This run uses the IHP SG13G2 PDK with a modified .lib file. The gates' delay, capacitance and power values were changed, so the results differ from those of the original IHP SG13G2. The other PDK files (.lef, .gds, wire RC) are unchanged.

## config.mk

```make
export PLATFORM = ihp-sg13g2
export DESIGN_NAME = uart_print_unit_flat
export DESIGN_NICKNAME = d
export VERILOG_FILES = /design/src/rtl/uart_print_unit_if.sv /design/src/rtl/uart_print_unit.sv /design/src/flat_wrapper.sv
export SDC_FILE = /design/constraint.sdc
export NUM_CORES = 2
export LEC_CHECK = 0
export ABC_CLOCK_PERIOD_IN_PS = 2000
export BUFFER_PORTS_ARGS = -buffer_cell sg13g2_buf_2
export CAP_MARGIN = 30
export CELL_PAD_IN_SITES_DETAIL_PLACEMENT = 0
export CELL_PAD_IN_SITES_GLOBAL_PLACEMENT = 1
export CORE_UTILIZATION = 40
export CTS_BUF_LIST = sg13g2_buf_2 sg13g2_buf_4 sg13g2_buf_8
export CTS_CLUSTER_DIAMETER = 200
export DETAILED_ROUTE_END_ITERATION = 7
export LIB_FILES = /design/modified/sg13g2_stdcell_typ_1p20V_25C.lib
export PLACE_DENSITY = 0.68
export SETUP_SLACK_MARGIN = 0.15
export SYNTH_ARGS = -nofsm -noshare
export SYNTH_HDL_FRONTEND = slang
export SYNTH_SLANG_ARGS = --single-unit
```

## constraint.sdc

```tcl
create_clock -name CLK -period 2 [get_ports CLK]
set_clock_uncertainty 0.05 [all_clocks]
set_input_delay 0.2 -clock CLK [delete_from_list [all_inputs] [get_ports CLK]]
set_output_delay 0.2 -clock CLK [all_outputs]
set_load 0.01 [all_outputs]
```

## src/rtl/uart_print_unit_if.sv

```systemverilog
// Request channel of the UART print unit: a valid/ready handshake that carries
// one 32-bit word plus the number of its low-order bytes to print.
interface uart_print_unit_if;
    logic        REQ_VALID;
    logic [31:0] REQ_DATA;
    logic [1:0]  REQ_NBYTES;   // byte count minus one
    logic        REQ_READY;

    modport master (output REQ_VALID, REQ_DATA, REQ_NBYTES, input REQ_READY);
    modport slave  (input REQ_VALID, REQ_DATA, REQ_NBYTES, output REQ_READY);
endinterface

```

## src/rtl/uart_print_unit.sv

```systemverilog
// UART print unit: a packer splits accepted words into bytes (most significant
// selected byte first), a circular byte queue buffers them, and an 8N1
// transmitter serialises them back-to-back onto UART_TX.
// Optional build macro PRINT_PARITY_EN adds an even-parity bit (8E1 frames).
module uart_print_unit #(
    parameter int DEPTH       = 512,  // queue entries, power of two, >= 4
    parameter int CLK_PER_BIT = 868   // clock cycles per UART bit, >= 2
) (
    input  logic                    CLK,
    input  logic                    INITIALIZE_N,
    uart_print_unit_if.slave        req,
    output logic [$clog2(DEPTH):0]  LEVEL,
    output logic                    BUSY,
    output logic                    UART_TX
);
    localparam int PTR_W = $clog2(DEPTH);
    localparam int CNT_W = $clog2(CLK_PER_BIT);
    localparam logic [CNT_W-1:0] CNT_LAST   = CNT_W'(CLK_PER_BIT - 1);
    localparam logic [PTR_W:0]   LEVEL_FULL = (PTR_W + 1)'(DEPTH);

    typedef enum logic {
        PK_IDLE,
        PK_PACK
    } pk_state_t;

    typedef enum logic [2:0] {
        TX_IDLE,
        TX_START,
        TX_DATA,
`ifdef PRINT_PARITY_EN
        TX_PARITY,
`endif
        TX_STOP
    } tx_state_t;

    // Packer state
    pk_state_t      pk_state;
    logic [31:0]    pk_data;
    logic [1:0]     pk_idx;     // index of the byte to write next, counts down

    // Queue state
    logic [7:0]     mem [DEPTH];
    logic [PTR_W-1:0] wr_ptr;
    logic [PTR_W-1:0] rd_ptr;

    // Transmitter state
    tx_state_t      tx_state;
    logic [CNT_W-1:0] tx_cnt;   // cycles elapsed within the current bit
    logic [2:0]     tx_bit;     // data bit being sent
    logic [7:0]     tx_shift;   // current frame byte, LSB is on the line
`ifdef PRINT_PARITY_EN
    logic           tx_par;
`endif

    logic           full;
    logic           empty;
    logic           wr_en;
    logic [7:0]     wr_byte;
    logic           bit_end;
    logic           pop;
    logic [7:0]     rd_byte;

    assign full    = (LEVEL == LEVEL_FULL);
    assign empty   = (LEVEL == '0);
    assign wr_en   = (pk_state == PK_PACK) && !full;
    assign wr_byte = pk_data[{pk_idx, 3'b000} +: 8];
    assign bit_end = (tx_cnt == CNT_LAST);
    assign rd_byte = mem[rd_ptr];

    // A byte leaves the queue when the line is free, or in the last cycle of
    // a stop bit so the next start bit follows with no idle gap.
    assign pop = !empty && ((tx_state == TX_IDLE) ||
                            ((tx_state == TX_STOP) && bit_end));

    assign req.REQ_READY = (pk_state == PK_IDLE);
    assign BUSY = (pk_state != PK_IDLE) || !empty || (tx_state != TX_IDLE);

    // Packer: latch a request, then emit its bytes one per cycle while the
    // queue has room.
    // NOTE: state registers use non-blocking assignments so every flop samples
    // pre-edge values regardless of statement order.
    always_ff @(posedge CLK or negedge INITIALIZE_N) begin
        if (!INITIALIZE_N) begin
            pk_state <= PK_IDLE;
            pk_data  <= '0;
            pk_idx   <= '0;
        end else begin
            case (pk_state)
                PK_IDLE: begin
                    if (req.REQ_VALID) begin
                        pk_data  <= req.REQ_DATA;
                        pk_idx   <= req.REQ_NBYTES;
                        pk_state <= PK_PACK;
                    end
                end
                PK_PACK: begin
                    if (!full) begin
                        if (pk_idx == 2'd0) begin
                            pk_state <= PK_IDLE;
                        end else begin
                            pk_idx <= pk_idx - 2'd1;
                        end
                    end
                end
                default: pk_state <= PK_IDLE;
            endcase
        end
    end

    // Queue storage write port.
    // NOTE: the RAM has no reset; emptiness is tracked by LEVEL, so stale
    // contents are never read and the array can map onto plain memory.
    always_ff @(posedge CLK) begin
        if (wr_en) begin
            mem[wr_ptr] <= wr_byte;
        end
    end

    // Queue pointers and occupancy; pointers wrap naturally at DEPTH.
    always_ff @(posedge CLK or negedge INITIALIZE_N) begin
        if (!INITIALIZE_N) begin
            wr_ptr <= '0;
            rd_ptr <= '0;
            LEVEL  <= '0;
        end else begin
            if (wr_en) begin
                wr_ptr <= wr_ptr + 1'b1;
            end
            if (pop) begin
                rd_ptr <= rd_ptr + 1'b1;
            end
            case ({wr_en, pop})
                2'b10:   LEVEL <= LEVEL + 1'b1;
                2'b01:   LEVEL <= LEVEL - 1'b1;
                default: LEVEL <= LEVEL;
            endcase
        end
    end

    // Transmitter: start, 8 data bits LSB-first, optional parity, stop; each
    // bit held for CLK_PER_BIT cycles and driven straight from a flop.
    always_ff @(posedge CLK or negedge INITIALIZE_N) begin
        if (!INITIALIZE_N) begin
            tx_state <= TX_IDLE;
            tx_cnt   <= '0;
            tx_bit   <= '0;
            tx_shift <= '0;
            UART_TX  <= 1'b1;
`ifdef PRINT_PARITY_EN
            tx_par   <= 1'b0;
`endif
        end else begin
            case (tx_state)
                TX_IDLE: begin
                    tx_cnt <= '0;
                    if (pop) begin
                        tx_shift <= rd_byte;
`ifdef PRINT_PARITY_EN
                        tx_par   <= ^rd_byte;
`endif
                        UART_TX  <= 1'b0;
                        tx_state <= TX_START;
                    end
                end
                TX_START: begin
                    if (bit_end) begin
                        tx_cnt   <= '0;
                        tx_bit   <= '0;
                        UART_TX  <= tx_shift[0];
                        tx_state <= TX_DATA;
                    end else begin
                        tx_cnt <= tx_cnt + 1'b1;
                    end
                end
                TX_DATA: begin
                    if (bit_end) begin
                        tx_cnt <= '0;
                        if (tx_bit == 3'd7) begin
`ifdef PRINT_PARITY_EN
                            UART_TX  <= tx_par;
                            tx_state <= TX_PARITY;
`else
                            UART_TX  <= 1'b1;
                            tx_state <= TX_STOP;
`endif
                        end else begin
                            tx_bit   <= tx_bit + 1'b1;
                            tx_shift <= {1'b0, tx_shift[7:1]};
                            UART_TX  <= tx_shift[1];
                        end
                    end else begin
                        tx_cnt <= tx_cnt + 1'b1;
                    end
                end
`ifdef PRINT_PARITY_EN
                TX_PARITY: begin
                    if (bit_end) begin
                        tx_cnt   <= '0;
                        UART_TX  <= 1'b1;
                        tx_state <= TX_STOP;
                    end else begin
                        tx_cnt <= tx_cnt + 1'b1;
                    end
                end
`endif
                TX_STOP: begin
                    if (bit_end) begin
                        tx_cnt <= '0;
                        if (pop) begin
                            tx_shift <= rd_byte;
`ifdef PRINT_PARITY_EN
                            tx_par   <= ^rd_byte;
`endif
                            UART_TX  <= 1'b0;
                            tx_state <= TX_START;
                        end else begin
                            tx_state <= TX_IDLE;
                        end
                    end else begin
                        tx_cnt <= tx_cnt + 1'b1;
                    end
                end
                default: begin
                    tx_state <= TX_IDLE;
                    UART_TX  <= 1'b1;
                end
            endcase
        end
    end
endmodule

```

## src/flat_wrapper.sv

```systemverilog
// flat-port wrapper written by rule: the top's interface ports become plain ports
module uart_print_unit_flat 
#(
    parameter int DEPTH       = 512,                                      
    parameter int CLK_PER_BIT = 868                                     
)
  (CLK, INITIALIZE_N, LEVEL, BUSY, UART_TX, req_REQ_VALID, req_REQ_DATA, req_REQ_NBYTES, req_REQ_READY);
  uart_print_unit_if req_i ();
  input  logic CLK;
  input  logic INITIALIZE_N;
  output logic [$clog2(DEPTH):0] LEVEL;
  output logic BUSY;
  output logic UART_TX;
  input wire logic [$bits(req_i.REQ_VALID)-1:0] req_REQ_VALID;
  input wire logic [$bits(req_i.REQ_DATA)-1:0] req_REQ_DATA;
  input wire logic [$bits(req_i.REQ_NBYTES)-1:0] req_REQ_NBYTES;
  output wire logic [$bits(req_i.REQ_READY)-1:0] req_REQ_READY;
  assign req_i.REQ_VALID = req_REQ_VALID;
  assign req_i.REQ_DATA = req_REQ_DATA;
  assign req_i.REQ_NBYTES = req_REQ_NBYTES;
  assign req_REQ_READY = req_i.REQ_READY;
  uart_print_unit #(.DEPTH(DEPTH), .CLK_PER_BIT(CLK_PER_BIT)) u_core (.CLK(CLK), .INITIALIZE_N(INITIALIZE_N), .req(req_i), .LEVEL(LEVEL), .BUSY(BUSY), .UART_TX(UART_TX));
endmodule
```

## ihp-sg13g2_excerpts/config.mk

```make
# Excerpt of ihp-sg13g2/config.mk
# A value set with ?= is a default, which the design's own settings replace.
export DONT_USE_CELLS += \
sg13g2_lgcp_1 \
sg13g2_sighold \
sg13g2_slgcp_1 \
sg13g2_dfrbp_2
export CORE_MARGIN ?= 17.5
export PLACE_DENSITY ?= 0.65
export MIN_ROUTING_LAYER    ?= Metal2
export MAX_ROUTING_LAYER    ?= Metal5
```

## ihp-sg13g2_excerpts/tech.lef

```lef
# Excerpt of ihp-sg13g2/lef/sg13g2_tech.lef
LAYER Metal1
  TYPE ROUTING ;
  DIRECTION HORIZONTAL ;
  PITCH 0.42 ;
  WIDTH 0.16 ;
END Metal1
LAYER Metal2
  TYPE ROUTING ;
  DIRECTION VERTICAL ;
  PITCH 0.48 ;
  WIDTH 0.20 ;
END Metal2
LAYER Metal3
  TYPE ROUTING ;
  DIRECTION HORIZONTAL ;
  PITCH 0.42 ;
  WIDTH 0.20 ;
END Metal3
LAYER Metal4
  TYPE ROUTING ;
  DIRECTION VERTICAL ;
  PITCH 0.48 ;
  WIDTH 0.20 ;
END Metal4
LAYER Metal5
  TYPE ROUTING ;
  DIRECTION HORIZONTAL ;
  PITCH 0.42 ;
  WIDTH 0.20 ;
END Metal5
# Excerpt of ihp-sg13g2/lef/sg13g2_stdcell.lef
SITE CoreSite
  CLASS CORE ;
  SIZE 0.48 BY 3.78 ;
END CoreSite
```

## ihp-sg13g2_excerpts/setRC.tcl

```tcl
# Excerpt of ihp-sg13g2/setRC.tcl
# kohm/um and pF/um, for estimates until the routed wires are extracted.
set_layer_rc -layer Metal2 -resistance 2.53519E-03 -capacitance 1.69121E-04
set_layer_rc -layer Metal3 -resistance 1.54329E-03 -capacitance 1.82832E-04
set_layer_rc -layer Metal4 -resistance 6.31424E-04 -capacitance 1.66454E-04
set_layer_rc -layer Metal5 -resistance 6.84051E-04 -capacitance 8.57431E-05
set_wire_rc -signal -resistance 2.07259E-03 -capacitance 1.73072E-04
set_wire_rc -clock -resistance 2.48603E-03 -capacitance 1.44812E-04
```

## ihp-sg13g2_excerpts/modified/cells.lib

```liberty
/* modified .lib: these are not the original PDK's values */
/* Excerpt of the modified library that the flow read. It holds, for a selection of cell families,
   the type with the most total area after synthesis. Some cells of the worst setup path after
   layout are included. Delay tables are given for some arcs of that path, cut to the rows and
   columns near its slews and loads. Where several tables fit an arc's edges, the slowest sets its
   delay; tables that set no delay on this path are left out. The other tables are samples, cut to
   their first index points. Other cells, attributes and tables are omitted. */
/* /design/modified/sg13g2_stdcell_typ_1p20V_25C.lib (modified) */
library (sg13g2_stdcell_typ_1p20V_25C) {
  delay_model : table_lookup;
  capacitive_load_unit (1,pf);
  leakage_power_unit : "1pW";
  time_unit : "1ns";
  voltage_unit : "1V";
  nom_voltage : 1.2;
  power_lut_template (POWER_7x7ds1) {
    variable_1 : input_transition_time;
    variable_2 : total_output_net_capacitance;
  }
  lu_table_template (TIMING_DELAY_7x7ds1) {
    variable_1 : input_net_transition;
    variable_2 : total_output_net_capacitance;
  }
  power_lut_template (passive_POWER_7x1ds1) {
    variable_1 : input_transition_time;
  }
  cell (sg13g2_a221oi_1) {
    area : 14.5152;
    pin (Y) {
      direction : "output";
      function : "!((A1*A2)+(B1*B2)+C1)";
      timing () {
        related_pin : "B1";
        timing_sense : negative_unate;
        timing_type : combinational;
        when : "(A1 * !A2 * B2 * !C1)";
        cell_fall (TIMING_DELAY_7x7ds1) {
          index_1 ("0.0186, 0.0966");
          index_2 ("0.001, 0.0234, 0.039");
          values ( \
            "0.0466127, 0.143354, 0.209077", \
            "0.0787799, 0.186524, 0.252699" \
          );
        }
      }
    }
    pin (A1) {
      direction : "input";
      capacitance : 0.00278856;
    }
    pin (A2) {
      direction : "input";
      capacitance : 0.00282232;
    }
    pin (B1) {
      direction : "input";
      capacitance : 0.00274906;
    }
    pin (B2) {
      direction : "input";
      capacitance : 0.00283935;
    }
    pin (C1) {
      direction : "input";
      capacitance : 0.00268455;
    }
  }
  cell (sg13g2_a22oi_1) {
    area : 10.8486;
    cell_leakage_power : 134.699;
    pin (Y) {
      direction : "output";
      function : "!((A1*A2)+(B1*B2))";
    }
    pin (A1) {
      direction : "input";
      capacitance : 0.00291739;
    }
    pin (A2) {
      direction : "input";
      capacitance : 0.00290995;
    }
    pin (B1) {
      direction : "input";
      capacitance : 0.0028556;
    }
    pin (B2) {
      direction : "input";
      capacitance : 0.00283447;
    }
  }
  cell (sg13g2_and2_1) {
    area : 9.072;
    cell_leakage_power : 133.482;
    pin (X) {
      direction : "output";
      function : "(A*B)";
      timing () {
        related_pin : "A";
        timing_sense : positive_unate;
        timing_type : combinational;
        cell_rise (TIMING_DELAY_7x7ds1) {
          index_1 ("0.0186, 0.0966");
          index_2 ("0.001, 0.0234");
          values ( \
            "0.051712, 0.105364", \
            "0.07682, 0.131231" \
          );
        }
      }
    }
    pin (A) {
      direction : "input";
      capacitance : 0.00216118;
    }
    pin (B) {
      direction : "input";
      capacitance : 0.0021557;
    }
  }
  cell (sg13g2_buf_8) {
    area : 23.5872;
    cell_leakage_power : 630.348;
    pin (X) {
      direction : "output";
      function : "A";
      timing () {
        related_pin : "A";
        timing_sense : positive_unate;
        timing_type : combinational;
        cell_rise (TIMING_DELAY_7x7ds1) {
          index_1 ("0.0186, 0.0966");
          index_2 ("0.001, 0.1872, 0.312");
          values ( \
            "0.0486072, 0.111979, 0.150143", \
            "0.0815003, 0.145895, 0.183929" \
          );
        }
      }
      internal_power () {
        related_pin : "A";
        rise_power (POWER_7x7ds1) {
          index_1 ("0.0186, 0.0966, 0.174");
          index_2 ("0.001, 0.1872, 0.312");
          values ( \
            "0.0413347, 0.0460621, 0.0463012", \
            "0.0405205, 0.0437917, 0.0449228", \
            "0.0410293, 0.043107, 0.0433653" \
          );
        }
      }
    }
    pin (A) {
      direction : "input";
      capacitance : 0.00942236;
    }
  }
  cell (sg13g2_dfrbpq_1) {
    area : 48.9888;
    cell_leakage_power : 510.516;
    pin (Q) {
      direction : "output";
      function : "IQ";
    }
    pin (CLK) {
      direction : "input";
      capacitance : 0.00252041;
      internal_power () {
        rise_power (passive_POWER_7x1ds1) {
          index_1 ("0.0186, 0.0966");
          values ( \
            "0.0169016, 0.0163106" \
          );
        }
      }
    }
    pin (D) {
      direction : "input";
      capacitance : 0.00129185;
    }
    pin (RESET_B) {
      direction : "input";
      capacitance : 0.00462886;
    }
    ff (IQ,IQN) {
      clear : "RESET_B'";
      clocked_on : "CLK";
      next_state : "D";
    }
  }
  cell (sg13g2_dfrbpq_2) {
    area : 50.8032;
    pin (Q) {
      direction : "output";
      function : "IQ";
      timing () {
        related_pin : "CLK";
        timing_sense : non_unate;
        timing_type : rising_edge;
        cell_rise (TIMING_DELAY_7x7ds1) {
          index_1 ("0.0186, 0.0966");
          index_2 ("0.001, 0.0468, 0.078");
          values ( \
            "0.175853, 0.251207, 0.296944", \
            "0.215279, 0.290624, 0.336327" \
          );
        }
      }
    }
    pin (CLK) {
      direction : "input";
      capacitance : 0.00252894;
    }
    pin (D) {
      direction : "input";
      capacitance : 0.00129518;
    }
    pin (RESET_B) {
      direction : "input";
      capacitance : 0.00466896;
    }
    ff (IQ,IQN) {
      clear : "RESET_B'";
      clocked_on : "CLK";
      next_state : "D";
    }
  }
  cell (sg13g2_inv_1) {
    area : 5.4432;
    cell_leakage_power : 80.0141;
    pin (Y) {
      direction : "output";
      function : "!(A)";
      timing () {
        related_pin : "A";
        timing_sense : negative_unate;
        timing_type : combinational;
        cell_rise (TIMING_DELAY_7x7ds1) {
          index_1 ("0.0186, 0.0966");
          index_2 ("0.001, 0.0234, 0.039");
          values ( \
            "0.0238551, 0.0984804, 0.148639", \
            "0.0462067, 0.14776, 0.199917" \
          );
        }
      }
    }
    pin (A) {
      direction : "input";
      capacitance : 0.00217926;
    }
  }
  cell (sg13g2_mux2_1) {
    area : 18.144;
    cell_leakage_power : 199.535;
    pin (X) {
      direction : "output";
      function : "(!S*A0)+(S*A1)";
      internal_power () {
        related_pin : "S";
        rise_power (POWER_7x7ds1) {
          index_1 ("0.0186, 0.0966");
          index_2 ("0.001, 0.0234");
          values ( \
            "0.0126167, 0.0131457", \
            "0.0124897, 0.012992" \
          );
        }
      }
    }
    pin (A0) {
      direction : "input";
      capacitance : 0.00211322;
    }
    pin (A1) {
      direction : "input";
      capacitance : 0.0021923;
    }
    pin (S) {
      direction : "input";
      capacitance : 0.00383824;
    }
  }
  cell (sg13g2_mux4_1) {
    area : 38.1024;
    pin (X) {
      direction : "output";
      function : "(A0*(!S0*!S1))+(A1*(S0*!S1))+(A2*(!S0*S1))+(A3*(S0*S1))";
      timing () {
        related_pin : "S0";
        timing_sense : negative_unate;
        timing_type : combinational;
        when : "(A2 * !A3 * S1)";
        cell_fall (TIMING_DELAY_7x7ds1) {
          index_1 ("0.0186, 0.0966");
          index_2 ("0.001, 0.0234");
          values ( \
            "0.274717, 0.388848", \
            "0.330543, 0.444476" \
          );
        }
      }
    }
    pin (A0) {
      direction : "input";
      capacitance : 0.00211462;
    }
    pin (A1) {
      direction : "input";
      capacitance : 0.0020974;
    }
    pin (A2) {
      direction : "input";
      capacitance : 0.0021136;
    }
    pin (A3) {
      direction : "input";
      capacitance : 0.00216054;
    }
    pin (S0) {
      direction : "input";
      capacitance : 0.00626907;
    }
    pin (S1) {
      direction : "input";
      capacitance : 0.00381372;
    }
  }
  cell (sg13g2_nand2b_1) {
    area : 9.072;
    cell_leakage_power : 83.6017;
    pin (Y) {
      direction : "output";
      function : "!(!A_N*B)";
      timing () {
        related_pin : "A_N";
        timing_sense : positive_unate;
        timing_type : combinational;
        cell_rise (TIMING_DELAY_7x7ds1) {
          index_1 ("0.0186, 0.0966, 0.174");
          index_2 ("0.001, 0.0234");
          values ( \
            "0.0427137, 0.0964017", \
            "0.0700617, 0.124218", \
            "0.0873095, 0.141961" \
          );
        }
      }
    }
    pin (A_N) {
      direction : "input";
      capacitance : 0.00219734;
    }
    pin (B) {
      direction : "input";
      capacitance : 0.00296486;
    }
  }
  cell (sg13g2_nor2_2) {
    area : 10.8864;
    cell_leakage_power : 197.375;
    pin (Y) {
      direction : "output";
      function : "!(A+B)";
    }
    pin (A) {
      direction : "input";
      capacitance : 0.00441052;
    }
    pin (B) {
      direction : "input";
      capacitance : 0.00425928;
    }
  }
  cell (sg13g2_nor3_2) {
    area : 16.3296;
    pin (Y) {
      direction : "output";
      function : "!(A+B+C)";
      timing () {
        related_pin : "C";
        timing_sense : negative_unate;
        timing_type : combinational;
        cell_rise (TIMING_DELAY_7x7ds1) {
          index_1 ("0.0186, 0.0966, 0.174");
          index_2 ("0.001, 0.0468");
          values ( \
            "0.043057, 0.235779", \
            "0.0646605, 0.26304", \
            "0.0779257, 0.291507" \
          );
        }
      }
    }
    pin (A) {
      direction : "input";
      capacitance : 0.00437736;
    }
    pin (B) {
      direction : "input";
      capacitance : 0.00437137;
    }
    pin (C) {
      direction : "input";
      capacitance : 0.00423461;
    }
  }
  cell (sg13g2_o21ai_1) {
    area : 9.072;
    cell_leakage_power : 92.4472;
    pin (Y) {
      direction : "output";
      function : "!((A1+A2)*B1)";
      timing () {
        related_pin : "A1";
        timing_sense : negative_unate;
        timing_type : combinational;
        cell_rise (TIMING_DELAY_7x7ds1) {
          index_1 ("0.0186, 0.0966");
          index_2 ("0.001, 0.0234");
          values ( \
            "0.0614942, 0.205737", \
            "0.0877204, 0.235549" \
          );
        }
      }
    }
    pin (A1) {
      direction : "input";
      capacitance : 0.00323669;
    }
    pin (A2) {
      direction : "input";
      capacitance : 0.00320698;
    }
    pin (B1) {
      direction : "input";
      capacitance : 0.00308124;
    }
  }
  cell (sg13g2_or4_1) {
    area : 14.5152;
    cell_leakage_power : 142.725;
    pin (X) {
      direction : "output";
      function : "(A+B+C+D)";
      timing () {
        related_pin : "A";
        timing_sense : positive_unate;
        timing_type : combinational;
        cell_rise (TIMING_DELAY_7x7ds1) {
          index_1 ("0.0186, 0.0966");
          index_2 ("0.001, 0.0234");
          values ( \
            "0.0614705, 0.124844", \
            "0.100673, 0.163907" \
          );
        }
      }
    }
    pin (A) {
      direction : "input";
      capacitance : 0.00217379;
    }
    pin (B) {
      direction : "input";
      capacitance : 0.00209761;
    }
    pin (C) {
      direction : "input";
      capacitance : 0.00207009;
    }
    pin (D) {
      direction : "input";
      capacitance : 0.00200112;
    }
  }
  cell (sg13g2_tiehi) {
    area : 7.2576;
    cell_leakage_power : 50.5175;
    pin (L_HI) {
      direction : "output";
      function : "1";
    }
  }
  cell (sg13g2_xnor2_1) {
    area : 14.5152;
    cell_leakage_power : 216.191;
    pin (Y) {
      direction : "output";
      function : "!(A^B)";
      timing () {
        related_pin : "A";
        timing_sense : non_unate;
        timing_type : combinational;
        cell_rise (TIMING_DELAY_7x7ds1) {
          index_1 ("0.0186, 0.0966, 0.174");
          index_2 ("0.001, 0.0234");
          values ( \
            "0.0750666, 0.257253", \
            "0.113074, 0.301645", \
            "0.136685, 0.339986" \
          );
        }
      }
    }
    pin (A) {
      direction : "input";
      capacitance : 0.00427256;
    }
    pin (B) {
      direction : "input";
      capacitance : 0.00386712;
    }
  }
}
```

(results with the modified .lib)
* Word-level counts from Yosys, hierarchy flattened
Memory sizes are Yosys's and may differ from the RTL's. Cells that the tools add are included.
Storage, ports and cells: bits in registers 88, memory bits (writable) 4096, bits of input ports 37, output and inout port bits 13, memories 1
Operators by class: $add $sub $neg 7, eq/ne operators 17, shifts and indexed selects 1, mux-type cells 35, bitwise gates (word level) 1, reduce and logical (&&, ||, !) cells 23
Memories:
- u_core.mem | words 512, bits a word 8, read ports 1, clocked after memory_dff 0, wr ports 1, line uart_print_unit.sv:42 | logic [7:0] mem [DEPTH];
Operator list (count):
- $pmux 10 s2 | 2
- $mux 8 | 4
- $shiftx 32x6->8 | 1
- $mux 3 | 8
- $pmux 8 s3 | 1
- $add 10x1->10 const B | 2
- $eq 10x10->1 const B | 2
- $add 9x1->9 const B | 2
- $pmux 3 s4 | 1
- $mux 1 | 11
- $logic_not 10->1 | 1
- $mux 10 | 1
- $ne 2x1->1 const B | 5
- $sub 10x1->10 const B | 1
- $ne 2x2->1 const B | 4
- $reduce_and 4->1 | 2
- $eq 3x2->1 const B | 2
- $mux 2 | 3
- $pmux 3 s2 | 1
- $reduce_and 3->1 | 2
- $reduce_bool 2->1 | 3
- $reduce_bool 3->1 | 2
- $reduce_and 5->1 | 1
- $pmux 1 s4 | 1
- other kinds (16) | 21

* Longest topological paths before layout
depth in word-level cells 7, mapped depth 15

* Worst setup path before layout
OpenSTA, ideal clock, no wires.
path type reg-to-reg, start register u_core.rd_ptr[0], end register u_core.tx_shift[3], library setup time 0.133 ns, arrival time 1.472 ns, required time 1.817 ns, slack 0.345 ns, stages on the path, launching flop included 12, buffers on the path 4, period minus slack after synthesis 1.655 ns, cells stage by stage dfrbpq_1 buf_8 buf_16 buf_16 buf_16 mux2_1 mux4_1 a221oi_1 a21o_1 nand3_1 nor4_2 a22oi_1
On the way: cells in the longest elaborated chain, start to end 4
Ends and longest elaborated chain:
- start, declared | line uart_print_unit.sv:44 | logic [PTR_W-1:0] rd_ptr;
- start signal, assigned | line uart_print_unit.sv:130 | rd_ptr <= rd_ptr + 1'b1;
- $mem_v2 512x8 (*)
- $mux 8 (*) | line uart_print_unit.sv:156, uart_print_unit.sv:209
- $mux 8 | line uart_print_unit.sv:207 | if (bit_end) begin
- $pmux 8 s3 (*) | line uart_print_unit.sv:153 | case (tx_state)
- end signal, assigned | line uart_print_unit.sv:157 | tx_shift <= rd_byte;
- end signal, assigned | line uart_print_unit.sv:188 | tx_shift <= {1'b0, tx_shift[7:1]};
- end signal, assigned | line uart_print_unit.sv:210 | tx_shift <= rd_byte;
- end, declared | line uart_print_unit.sv:50 | logic [7:0] tx_shift;
Mark *: on every way between the ends. The rest lies on a longest branch, timed or not. The select of a mux whose other input is x is not followed. A chain may end at the register's enable or synchronous reset.

* Worst setup path after layout
start register u_core.rd_ptr[0], end register u_core.tx_shift[0]
The elaborated chain is that of the path after synthesis.

* Cells and area after synthesis, for the excerpt's cell types
Instances and area:
- dfrbpq_1 | count 4183, area of all instances 204920.2 um^2
- mux2_1 | count 4324, area of all instances 78454.7 um^2
- mux4_1 | count 886, area of all instances 33758.7 um^2
- buf_8 | count 516, area of all instances 12171.0 um^2
- o21ai_1 | count 373, area of all instances 3383.9 um^2
- nor2_2 | count 299, area of all instances 3255.0 um^2
- nand2b_1 | count 293, area of all instances 2658.1 um^2
- a22oi_1 | count 233, area of all instances 2527.7 um^2
- a221oi_1 | count 121, area of all instances 1756.3 um^2
- xnor2_1 | count 29, area of all instances 420.9 um^2
- or4_1 | count 18, area of all instances 261.3 um^2
- and2_1 | count 25, area of all instances 226.8 um^2
- inv_1 | count 28, area of all instances 152.4 um^2
- nor3_2 | count 4, area of all instances 65.3 um^2
- tiehi | count 1, area of all instances 7.3 um^2
- other types (22) | count 2392, area of all instances 24158.7 um^2
- all cells | count 13725, area of all instances 368178.3 um^2

* Worst setup path after layout, arc by arc
With extracted wires. A load is pins plus wire; the timer also models wire resistance, so a delay can differ from the table's value at that load.
Start of the path: path type reg-to-reg, clock arrival at the launching flip-flop 0.5874 ns
Arc by arc:
- dfrbpq_2 | pins CLK->Q, transitions rise->rise, wire delay to the input 0.0000 ns, input slew 0.0289 ns, fanout 2, load 0.0276 pF, arc delay 0.2244 ns
- buf_2 | pins A->X, transitions rise->rise, wire delay to the input 0.0002 ns, input slew 0.0706 ns, fanout 1, load 0.0113 pF, arc delay 0.0843 ns
- buf_8 | pins A->X, transitions rise->rise, wire delay to the input 0.0001 ns, input slew 0.0310 ns, fanout 1, load 0.0212 pF, arc delay 0.0606 ns
- buf_16 | pins A->X, transitions rise->rise, wire delay to the input 0.0002 ns, input slew 0.0210 ns, fanout 4, load 0.1356 pF, arc delay 0.0667 ns
- buf_16 | pins A->X, transitions rise->rise, wire delay to the input 0.0150 ns, input slew 0.0493 ns, fanout 7, load 0.1404 pF, arc delay 0.0802 ns
- buf_16 | pins A->X, transitions rise->rise, wire delay to the input 0.0118 ns, input slew 0.0477 ns, fanout 3, load 0.0343 pF, arc delay 0.0666 ns
- buf_16 | pins A->X, transitions rise->rise, wire delay to the input 0.0006 ns, input slew 0.0205 ns, fanout 4, load 0.0415 pF, arc delay 0.0563 ns
- mux4_1 | pins S0->X, transitions rise->fall, wire delay to the input 0.0009 ns, input slew 0.0208 ns, fanout 1, load 0.0193 pF, arc delay 0.3693 ns
- mux4_1 | pins A0->X, transitions fall->fall, wire delay to the input 0.0005 ns, input slew 0.1284 ns, fanout 1, load 0.0176 pF, arc delay 0.3685 ns
- nor3_2 | pins C->Y, transitions fall->rise, wire delay to the input 0.0005 ns, input slew 0.1200 ns, fanout 1, load 0.0281 pF, arc delay 0.1882 ns
- buf_2 | pins A->X, transitions rise->rise, wire delay to the input 0.0012 ns, input slew 0.1964 ns, fanout 1, load 0.0349 pF, arc delay 0.1532 ns
- a21oi_2 | pins A2->Y, transitions rise->fall, wire delay to the input 0.0018 ns, input slew 0.0731 ns, fanout 1, load 0.0059 pF, arc delay 0.0727 ns
- buf_4 | pins A->X, transitions fall->fall, wire delay to the input 0.0001 ns, input slew 0.0672 ns, fanout 1, load 0.0103 pF, arc delay 0.0802 ns
- a22oi_1 | pins A2->Y, transitions fall->rise, wire delay to the input 0.0002 ns, input slew 0.0213 ns, fanout 1, load 0.0542 pF, arc delay 0.3762 ns
- buf_4 | pins A->X, transitions rise->rise, wire delay to the input 0.0030 ns, input slew 0.4824 ns, fanout 1, load 0.0042 pF, arc delay 0.1920 ns
- a221oi_1 | pins B1->Y, transitions rise->fall, wire delay to the input 0.0000 ns, input slew 0.0385 ns, fanout 1, load 0.0026 pF, arc delay 0.0619 ns
At the end point: arrival time 3.1248 ns, required time 2.3959 ns, slack -0.7289 ns

(results with the modified .lib)
==> summary.txt <==
GPL Wtd Cong -> 0.494
Period minus WS final -> 2.73 ns
Placed Cells -> 19.3k
Root buf cell -> buf_8
Routed len/inst -> 45.3 um
CP Buf/Inv Count -> 9
Max-slew headroom -> 70.8%
Worst-path fanout max -> 7
Clock buffer depth -> 5
Top cells by area, synth -> dfrbpq_1, mux2_1, mux4_1
Filler instances -> 50.1k
Total global routing overflow -> 0
Clock Power Share -> 18.8%
Detail Route Antenna Nets -> 0
Pwr Total -> 278 mW
Violated checks -> fanout limit, setup timing
Layout area overhead -> 18.1%
PortBufs -> 49
Total GRT Usage -> 11.6%
Dpl hpwl -> 704,000 um
Mapped Cells -> 13.7k
CTS tree -> done
Num CTS Buffers -> 720
# IOs -> 50
Worst path arrival time -> 3.12 ns
Max Slew Vio Count -> 0
# nets final -> 20.4k
Worst vdd ir -> 0.0406 V
Final Cycle Share -> 136%
Mapped Avg Cell Area -> 26.8 um2
Hold violation total from the final report -> 0
Cell Area, Synth -> 368,000 um2
Hold Path Class -> register to register
Power Dens Cells -> 640 nW/um2
Worst slew pin tran -> 0.732 ns
Worst skew pair latency -> 0.60 ns
Core Box Area -> 917,000 um2
Critical path's top delay family -> buffers and inverters
Via count -> 127k
Count of cell types in the netlist -> 37
Max Freq -> 0.366 GHz
Rows -> 253
Crit path max-delay cell type -> a22oi_1
CP most frequent cell -> buf_16
Initial Util -> 40.1%
Max-Cap Viols -> 0
CP startpoint kind -> register
Data required, critical path -> 2.40 ns
DIE WIDTH -> 994 um
Syn. warnings -> 1
Register clock-pin slew on the reported worst setup and hold paths -> 0.03 ns
RSZ-0062 raised after global routing -> true
Cell leakage power -> 29,000 nW
Pre-CTS WS -> -1.03 ns
FF+latch area -> 205,000 um2
Leading cell types in the layout, fill and taps excluded -> mux2_1, dfrbpq_1, tiehi
Final Util -> 47.4%
Switching Share -> 17.9%
Multi-input logic area -> 138,000 um2
Final WL -> 922,000 um
Most common cell after layout, fill and taps aside -> mux2_1
Combinational Power Share -> 14.9%
Critical Path Sink Type -> register
Die height -> 994 um
DRT Pass-1 Iters -> 5
Iter 0 DRT Violations -> 7,780
Sw Pwr -> 49.9 mW
Pin count of the biggest net entering global routing -> 17
Die area -> 989,000 um2
Post-route DRC -> 0
Tapcells -> 0
Register share of total power -> 66.3%
Final WS setup -> -0.729 ns
Antenna violations before repair -> 36
Worst-path cell chain -> buf_2 -> buf_8 -> buf_16 -> buf_16 -> buf_16 -> buf_16 -> mux4_1 -> mux4_1 -> nor3_2 -> buf_2 -> a21oi_2 -> buf_4 -> a22oi_1 -> buf_4 -> a221oi_1
Vias in the first global route -> 134k
Crit Path Class -> register to register
# clock sinks -> 4,183
Post-synth top area cell -> dfrbpq_1
Sequential element share of the synthesized area -> 55.7%
Final setup vio count -> 8
Non-filler cells, final -> 20.4k
Share of post-route cells with drive strength above 1 -> 15.6%
Cell internal pwr -> 228 mW
Synth top area share -> 55.7%
Max-fanout violation count -> 7
Vias per cell -> 6.24
H-tree Lvls -> 7
First-pass GRT wire length -> 1,260,000 um
Crit path largest cell delay -> 0.38 ns
Outcome -> complete, but fails checks
#FFs+latches synth -> 4,183
## final cells by class
cell class              count  share of cell area [%]
flip-flops and latches   4183                    47.1
multi-input cells        7836                    31.7
repair buffers           3469                    10.3
tie cells                4096                    6.84
clock buffers             732                    3.97
inverters                  28                  0.0355
diodes                     16                  0.0200
## per-layer routing
metal,routed length (um),track usage (%),vias to the layer above
Metal2,458000,26.5,60900
Metal3,429000,19.9,2769
Metal5,2870,0.110,-
Metal4,31400,0.512,110
Metal1,-,-,63300
## worst paths after layout
| path | startpoint | to | slack [ns] | cells after the start |
|---|---|---|---|---|
| max | u_core.rd_ptr[0] | u_core.tx_shift[0] | -0.73 | 15 |
| min | u_core.tx_cnt[0] | u_core.tx_cnt[0] | 0.23 | 1 |
| max reg2reg | u_core.rd_ptr[0] | u_core.tx_shift[0] | -0.73 | 15 |
| min reg2reg | u_core.tx_cnt[0] | u_core.tx_cnt[0] | 0.23 | 1 |
| max in group asynchronous | INITIALIZE_N | u_core.wr_ptr[7] | 1.12 | 4 |
| min in group asynchronous | INITIALIZE_N | u_core.rd_ptr[1] | 0.27 | 3 |
## per-stage QoR
step | hold slack (ns) | TNS, ns | instance area, um2
2_1_floorplan | 0.201 | 0 | 398000
3_3_place_gp | 0.213 | -21.42 | 409000
3_5_place_dp | 0.221 | -19.97 | 409000
4_1_cts | 0.0310 | -4.84 | 431000
5_1_grt | 0.0253 | -5.74 | 435000
6_report | 0.227 | -4.99 | 435000
## cells by family after synthesis
family	after synthesis	share of synthesized area, %
mux	5210	30.5
flops	4183	55.7
buf+inv	1705	6.97
simple gates	1689	4.18
compound gates	898	2.57
xor+xnor	39	0.154
other cells	1	0.00197
## worst reg2reg max path: stages, from the launching register on
cell and delay (ns):
dfrbpq_2 0.22, buf_2 0.08, buf_8 0.06, buf_16 0.07, buf_16 0.10, buf_16 0.08, buf_16 0.06, mux4_1 0.37
mux4_1 0.37, nor3_2 0.19, buf_2 0.15, a21oi_2 0.07, buf_4 0.08, a22oi_1 0.38, buf_4 0.20, a221oi_1 0.06
## what timing repair did
item	in CTS	in global routing
setup endpoints to repair	3794	2812
hold buffers	105	0
cloned	0	0
hold endpoints to repair	88	0
setup buffers	137	89
pin swaps	116	90
resized for setup	243	330
## flip-flops by register name (all words and copies together), names as in the netlist
signal and count:
u_core.LEVEL 10, u_core.tx_cnt 10, u_core.wr_ptr 9, u_core.tx_bit 3
u_core.pk_state 1, u_core.UART_TX 1, u_core.tx_shift 8, u_core.rd_ptr 9
u_core.mem 4096, u_core.pk_data 32, u_core.tx_state 2, u_core.pk_idx 2
## Yosys cell counts
cell type     n
a221oi_1    121
nand2b_2      1
nor4_2        2
buf_1       536
o21ai_1     373
nor3_2        4
a22oi_1     233
tiehi         1
xor2_1       10
nor2b_1      34
or4_1        18
buf_8       516
mux2_1     4324
nand2b_1    293
nor2_1      427
nor2_2      299
and2_1       25
dfrbpq_1   4183
inv_1        28
nand3_1     134
xnor2_1      29
a21oi_1     109
or3_1        20
and4_1       15
a21o_1       62
buf_16       53
or2_1        28
mux4_1      886
buf_4       339
buf_2       233
nor3_1       59
nor4_1       39
nand3b_1      6
nand4_1      72
and3_1       11
nand2_2      21
nand2_1     181
## power by group through the flow
stage | combinational [mW] | sequential [mW] | clock, mW
floorplan | 18.7 | 185 | 0
global placement | 39.8 | 186 | 0
detailed placement | 40.0 | 186 | 0
CTS | 41.0 | 185 | 52.4
global route | 45.1 | 185 | 55.5
finish | 41.4 | 185 | 52.4
(Power assumes the default switching activity.)
